--- src/rtl/mem_arbiter.sv ---
// Two-port arbiter in front of a single-port memory: lock-aware round-robin grant,
// combinational memory drive and a READ_LATENCY-deep read-return pipeline.
module mem_arbiter #(
  parameter int ADDR_W       = 8,
  parameter int DATA_W       = 16,
  parameter int READ_LATENCY = 1
) (
  input  logic              clk,
  input  logic              reset,
  input  logic              req0,
  input  logic              we0,
  input  logic              lock0,
  input  logic [ADDR_W-1:0] addr0,
  input  logic [DATA_W-1:0] wdata0,
  input  logic              req1,
  input  logic              we1,
  input  logic              lock1,
  input  logic [ADDR_W-1:0] addr1,
  input  logic [DATA_W-1:0] wdata1,
  output logic              gnt0,
  output logic              gnt1,
  output logic              rvalid0,
  output logic              rvalid1,
  output logic [DATA_W-1:0] rdata0,
  output logic [DATA_W-1:0] rdata1,
  output logic [ADDR_W-1:0] mem_address,
  output logic [DATA_W-1:0] mem_data_in,
  output logic              mem_wren,
  input  logic [DATA_W-1:0] mem_q,
  output logic              busy
);

  // Out-of-range latencies are clamped so the pipeline never degenerates.
  localparam int LAT = (READ_LATENCY < 1) ? 1 : ((READ_LATENCY > 3) ? 3 : READ_LATENCY);

  typedef enum logic [1:0] {
    ST_FREE  = 2'd0,
    ST_LOCK0 = 2'd1,
    ST_LOCK1 = 2'd2
  } lock_state_e;

  lock_state_e        lock_state_q, lock_state_d;
  logic               prio_q, prio_d;
  logic [LAT-1:0]     pipe_vld_q, pipe_vld_d;
  logic [LAT-1:0]     pipe_id_q, pipe_id_d;

  logic               grant_s;
  logic               win_s;
  logic               win_we_s;
  logic               win_lock_s;
  logic [ADDR_W-1:0]  win_addr_s;
  logic [DATA_W-1:0]  win_data_s;

  // Lock owner first, then a lone requester, then prio on contention.
  always_comb begin
    grant_s = 1'b0;
    win_s   = 1'b0;
    if (reset) begin
      grant_s = 1'b0;
      win_s   = 1'b0;
    end else if ((lock_state_q == ST_LOCK0) && req0) begin
      grant_s = 1'b1;
      win_s   = 1'b0;
    end else if ((lock_state_q == ST_LOCK1) && req1) begin
      grant_s = 1'b1;
      win_s   = 1'b1;
    end else if (req0 && req1) begin
      grant_s = 1'b1;
      win_s   = prio_q;
    end else if (req0) begin
      grant_s = 1'b1;
      win_s   = 1'b0;
    end else if (req1) begin
      grant_s = 1'b1;
      win_s   = 1'b1;
    end else begin
      grant_s = 1'b0;
      win_s   = 1'b0;
    end
  end

  always_comb begin
    win_we_s   = 1'b0;
    win_lock_s = 1'b0;
    win_addr_s = {ADDR_W{1'b0}};
    win_data_s = {DATA_W{1'b0}};
    if (grant_s) begin
      case (win_s)
        1'b0: begin
          win_we_s   = we0;
          win_lock_s = lock0;
          win_addr_s = addr0;
          win_data_s = wdata0;
        end
        1'b1: begin
          win_we_s   = we1;
          win_lock_s = lock1;
          win_addr_s = addr1;
          win_data_s = wdata1;
        end
        default: begin
          win_we_s   = 1'b0;
          win_lock_s = 1'b0;
          win_addr_s = {ADDR_W{1'b0}};
          win_data_s = {DATA_W{1'b0}};
        end
      endcase
    end else begin
      win_we_s   = 1'b0;
      win_lock_s = 1'b0;
      win_addr_s = {ADDR_W{1'b0}};
      win_data_s = {DATA_W{1'b0}};
    end
  end

  assign gnt0        = grant_s & ~win_s;
  assign gnt1        = grant_s &  win_s;
  assign mem_address = win_addr_s;
  assign mem_data_in = win_data_s;
  assign mem_wren    = win_we_s;

  // Any cycle without a grant means the owner (if any) dropped its request,
  // and an unlocked grant ends ownership, so both paths release the lock.
  always_comb begin
    prio_d       = prio_q;
    lock_state_d = lock_state_q;
    if (grant_s) begin
      if (win_lock_s) begin
        lock_state_d = win_s ? ST_LOCK1 : ST_LOCK0;
        prio_d       = prio_q;
      end else begin
        lock_state_d = ST_FREE;
        prio_d       = ~win_s;
      end
    end else begin
      lock_state_d = ST_FREE;
      prio_d       = prio_q;
    end
  end

  always_comb begin
    pipe_vld_d    = {LAT{1'b0}};
    pipe_id_d     = {LAT{1'b0}};
    pipe_vld_d[0] = grant_s & ~win_we_s;
    pipe_id_d[0]  = win_s;
    for (int i = 1; i < LAT; i++) begin
      pipe_vld_d[i] = pipe_vld_q[i-1];
      pipe_id_d[i]  = pipe_id_q[i-1];
    end
  end

  always_ff @(posedge clk) begin
    if (reset) begin
      prio_q       <= 1'b0;
      lock_state_q <= ST_FREE;
      pipe_vld_q   <= {LAT{1'b0}};
      pipe_id_q    <= {LAT{1'b0}};
    end else begin
      prio_q       <= prio_d;
      lock_state_q <= lock_state_d;
      pipe_vld_q   <= pipe_vld_d;
      pipe_id_q    <= pipe_id_d;
    end
  end

  assign rvalid0 = pipe_vld_q[LAT-1] & ~pipe_id_q[LAT-1];
  assign rvalid1 = pipe_vld_q[LAT-1] &  pipe_id_q[LAT-1];
  assign rdata0  = mem_q;
  assign rdata1  = mem_q;
  assign busy    = |pipe_vld_q;

endmodule

--- config.mk ---
export PLATFORM = asap7
export DESIGN_NAME = mem_arbiter
export DESIGN_NICKNAME = d
export VERILOG_FILES = /design/src/rtl/mem_arbiter.sv
export SDC_FILE = /design/constraint.sdc
export NUM_CORES = 1
export LEC_CHECK = 0
export BUFFER_PORTS_ARGS = -buffer_cell BUFx2_ASAP7_75t_R
export CORE_ASPECT_RATIO = 0.5
export CORE_UTILIZATION = 39
export CORNER = TC
export CTS_BUF_LIST = BUFx16f_ASAP7_75t_R
export CTS_CLUSTER_SIZE = 8
export DETAILED_ROUTE_END_ITERATION = 8
export GPL_ROUTABILITY_DRIVEN = 1
export PLACE_DENSITY = 0.89
export SLEW_MARGIN = 20
export SYNTH_ARGS = -nofsm -noshare
export SYNTH_HDL_FRONTEND = slang
export SYNTH_SLANG_ARGS = --single-unit
--- constraint.sdc ---
# times in ps, capacitances in fF
create_clock -name clk -period 475 [get_ports clk]
set_clock_uncertainty 15 [all_clocks]
set_input_delay 23.75 -clock clk [delete_from_list [all_inputs] [get_ports clk]]
set_output_delay 23.75 -clock clk [all_outputs]
set_load 5 [all_outputs]
==> Word-level counts from Yosys, hierarchy flattened <==
Cells that the tools add are included.
{ "word_totals": {"ff_bits": 5, "wordCells": 41} }
{ "op_classes": {"eq_ne": 2, "n_bitwise": 10, "n_mux": 20, "n_reduce_logical": 5} }
{ "ops": {"columns": ["op", "n"], "rows": [
  ["one-hot mux 16 bit (2 select lines)", 1],
  ["2-to-1 mux 16 bit", 1],
  ["one-hot mux 8 bit (2 select lines)", 1],
  ["2-to-1 mux 1 bit", 13],
  ["2-to-1 mux 8 bit", 1],
  ["bitwise AND 1 bit", 5],
  ["NOT 1 bit", 5],
  ["one-hot mux 1 bit (2 select lines)", 2],
  ["logical AND 1 bit", 3],
  ["OR reduction 3 bit", 1],
  ["== test 2 x 1 -> 1 bit (second input constant)", 1],
  ["== test 2 bit (second input constant)", 1],
  ["2-to-1 mux 2 bit", 1],
  ["AND reduction 2 bit", 1]
]} }

==> Longest topological paths before layout <==
{ "depth": {"ltp_word": 11, "depth_mapped": 5} }

==> Worst setup path after synthesis <==
OpenSTA, ideal clock, no wires.
{ "synth_path": {"kind": "flip-flop to output port", "startpoint": "reg prio_q", "endpoint": "out mem_address[0]", "path_buffers": 1, "setup_slack_ps": 239.4, "stages_incl_launch_ff": 6, "t_arrival_ps": 196.8, "path_cell_list": "DFFHQNx1 -> INVx2 -> MAJx2 -> OAI21x1 -> BUFx3 -> AO21x1"} }
{ "synth_via": {"elab_chain_len": 7} }
{ "synth_lines": {"columns": ["item", "line_no", "text"], "rows": [
  ["start: declaration", "43", "logic prio_q, prio_d;"],
  ["start signal: assignment", "159", "prio_q <= prio_d;"],
  ["2-to-1 mux 1 bit *", "67", "end else if (req0 && req1) begin"],
  ["2-to-1 mux 1 bit *", "64", "end else if ((lock_state_q == ST_LOCK1) && req1) begin"],
  ["2-to-1 mux 1 bit *", "61", "end else if ((lock_state_q == ST_LOCK0) && req0) begin"],
  ["2-to-1 mux 1 bit *", "58", "if (reset) begin"],
  ["NOT 1 bit", "88", "case (win_s)"],
  ["one-hot mux 8 bit (2 select lines) *", "88", null],
  ["2-to-1 mux 8 bit *", "87", "if (grant_s) begin"],
  ["end: declaration", "26", "output logic [ADDR_W-1:0] mem_address,"]
]} }
Mark *: on every way between the ends. The rest lies on a longest branch, timed or not.

==> Final worst setup path <==
{ "layout_path": {"startpoint": "reg prio_q", "endpoint": "out gnt1"} }
{ "layout_via": {"elab_chain_len": 5} }
{ "layout_lines": {"columns": ["item", "line_no", "text"], "rows": [
  ["2-to-1 mux 1 bit", "67", null],
  ["2-to-1 mux 1 bit", "64", null],
  ["2-to-1 mux 1 bit", "61", null],
  ["2-to-1 mux 1 bit", "58", null],
  ["bitwise AND 1 bit", "117", "assign gnt1 = grant_s & win_s;"],
  ["end: declaration", "21", "output logic gnt1,"]
]} }
Every way passes these cells.

==> reports/qor.tcl <==
set qor(io_buffers) 85
set qor(power.leakage_nw) 19.8
set qor(setup.worst_path.end) {gnt1}
set qor(nets) 267
set qor(antenna_diode_instance_count) 0
set qor(rr_endpoint) {lock_state_q[1]}
set qor(hold_path.class) {in2reg}
set qor(drive_gt1_share_pct) 86.6
set qor(timing.final.crit_share_pct) 81.5
set qor(report.power.total_mw) 0.115
set qor(cts.clk_slew.worst_paths_ps) 7
set qor(cp.required_ps) 436
set qor(placement_rows) 15
set qor(ys_ff_latch) 5
set qor(detail_route.wirelength_um) 415
set qor(cts_tree) {built}
set qor(grt-ovfl-total) 0
set qor(tritoncts.num_buffers) 3
set qor(die_area_sq_um) 66.9
set qor(drtPass1Iterations) 3
set qor(die_span_in_x_um) 10.6
set qor(post_cts_resized) 0
set qor(report.final.setup_viol) 0
set qor(crit_path_start) {prio_q}
set qor(clock.fmax_ghz) 2.58
set qor(post-cts-setup-buffers) 0
set qor(initial_standard_cell_utilization_of_the_core_pct) 41.8
set qor(cts-hold-fix-buffers) 2
set qor(netlist_area_sq_um) 14.4
set qor(outcome) {finished clean}
set qor(floorplan.die.height_um) 6.30
set qor(ys.warnings.count) 1
set qor(worst-setup-path-type) {reg2out}
set qor(maxSlewHeadroom_pct) 34.3
set qor(first_global_vias) 1485
set qor(ys_seq_area_share_pct) 10.1
set qor(layout-area-overhead-vs-synth_pct) 33.3
set qor(route.layer.m2.wl_um) 105
set qor(worst_skew_pair.late_latency_ps) 34
set qor(detailroute.wirelength.m3_um) 201
set qor(routedWlPerCell_um) 1.85
set qor(grt_first_pass_wirelength_um) 631
set qor(post_synth_num_cell_types) 19
set qor(root_buffer) {BUFx16f}
set qor(grt_use_total_pct) 7.25
set qor(area_inside_the_core_boundary_sq_um) 34.6
set qor(setup_tns_ps) 0
set qor(dr.first_iter.drc_count) 34
set qor(maximum_number_of_pins_on_one_net_before_global_route_repair) 32
set qor(critical_path_peak_fanout) 31
set qor(dp.final_hpwl_um) 323
set qor(clock-sinks) 5
set qor(grt_setup_unrepaired) {false}
set qor(clock_path_buffers) 2
set qor(worst-slew-pin-transition_ps) 210
set qor(powerDensity_mw_per_mm2) 5960
set qor(drcViolationCount) 0
set qor(utilization_pct) 55.7
set qor(timing.max_cap.violations) 0
set qor(timing_hold_violations_final) 0
set qor(dr_wl_m4_um) 30
set qor(arrival_ps) 348
set qor(start_kind) {flop}
set qor(drtAntennaViolNets) 0
set qor(worstRegToRegCells) 5
set qor(top_level_ports) 134
set qor(vias) 1503
set qor(rr_startpoint) {prio_q}
set qor(holdPathStages) 2
set qor(timing.critical_path.to_type) {primary output}
set qor(netlist_instances) 146
set qor(postSynthAreaPerCell_sq_um) 0.0990
set qor(syn_nets) 218
set qor(slew_viol_final) 0
set qor(period_needed_ps) 387
set qor(max-vdd-ir-drop_mv) 2.01
set qor(drt-vias-per-instance) 6.71
set qor(r2r_slack_ps) 150
set qor(cts_htree_levels) 1
set qor(finalWeightedCongestion) 0.554
## worst min-delay path by stage
| stage | from | end | slack (ps) |
|---|---|---|---|
| final | lock1 | lock_state_q[1] | 0.8 |
| after global routing | lock1 | lock_state_q[1] | 0.6 |
| after CTS | lock1 | lock_state_q[1] | 0.5 |
| after detailed placement | we0 | busy | 29 |
| after global placement | we0 | busy | 29 |
| after floorplan | we0 | busy | 12 |
## layout by cell type, fill, tap and decap left out, drive strengths merged
cell type | netlist | routed
AND2 | 29 | 29
INV | 7 | 8
AOI211 | 1 | 1
DFFHQN | 5 | 5
OR2 | 1 | 1
MAJ | 1 | 1
OAI21 | 1 | 1
AO21 | 26 | 26
AND3 | 1 | 1
NOR2 | 3 | 3
OR3 | 1 | 1
BUF | 43 | 90
AOI21 | 1 | 1
OA211 | 26 | 26
## state kept, by name (all words and copies together), names as in the netlist
name and cells:
prio_q 1, lock_state_q 2, busy 1, pipe_id_q 1
## report_power, final
group,internal [mW],switching (mW)
Clock,0.0438,0.00902
Sequential,0.0138,0.000641
Combinational,0.0225,0.0249
Total,0.0802,0.0346
## routing by layer
metal	global-route usage, %	share of wire, %
M5	8.20	19
M6	0.381	0
M4	1.71	7.2
M2	10.0	25
M3	15.6	48
M7	0	0
## synthesized netlist by cell type, drive strengths merged
cell type / count / share of area (%)
AOI21: 1 / 0.81
INV: 7 / 2.3
OAI21: 1 / 0.81
OA211: 26 / 21
AND3: 1 / 0.71
DFFHQN: 5 / 10
AOI211: 1 / 1.2
NOR2: 3 / 1.8
AND2: 29 / 18
BUF: 43 / 24
MAJ: 1 / 0.91
OR2: 1 / 0.61
AO21: 26 / 18
OR3: 1 / 0.61
## stage by stage
stage	setup slack, ps	hold WS [ps]	cells	instance area (sq um)
floorplan	239	11.6	146	14.4
global placement	144	29.0	218	18.1
detailed placement	134	29.5	218	18.1
CTS	93.4	0.493	224	19.3
global route	78.1	0.572	224	19.3
finish	88.0	0.806	224	19.3
## area by class of cell
type	count	area, sq um
Fill cell	171	15.3
Multi-Input combinational cell	91	9.24
Timing Repair Buffer	87	6.34
Sequential cell	5	1.46
Clock buffer	3	0.962
Tap cell	30	0.875
Inverter	7	0.335
Clock inverter	1	0.0437
## critical path, stage by stage, from the launching register on
cell and delay [ps]:
DFFHQNx1 59, INVx2 13, MAJx2 55, OAI21x1 107, INVx1 36, BUFx2 39
## kinds of logic (layout without fill, tap and decap cells)
family | Yosys count | after routing | synth area share [%]
buffers and inverters | 50 | 98 | 25.9
adders and majority gates | 1 | 1 | 0.908
and+or+nand+nor | 35 | 35 | 21.7
DFF | 5 | 5 | 10.1
AOI/OAI and AO/OA | 55 | 55 | 41.4
(Power assumes the default switching activity.)
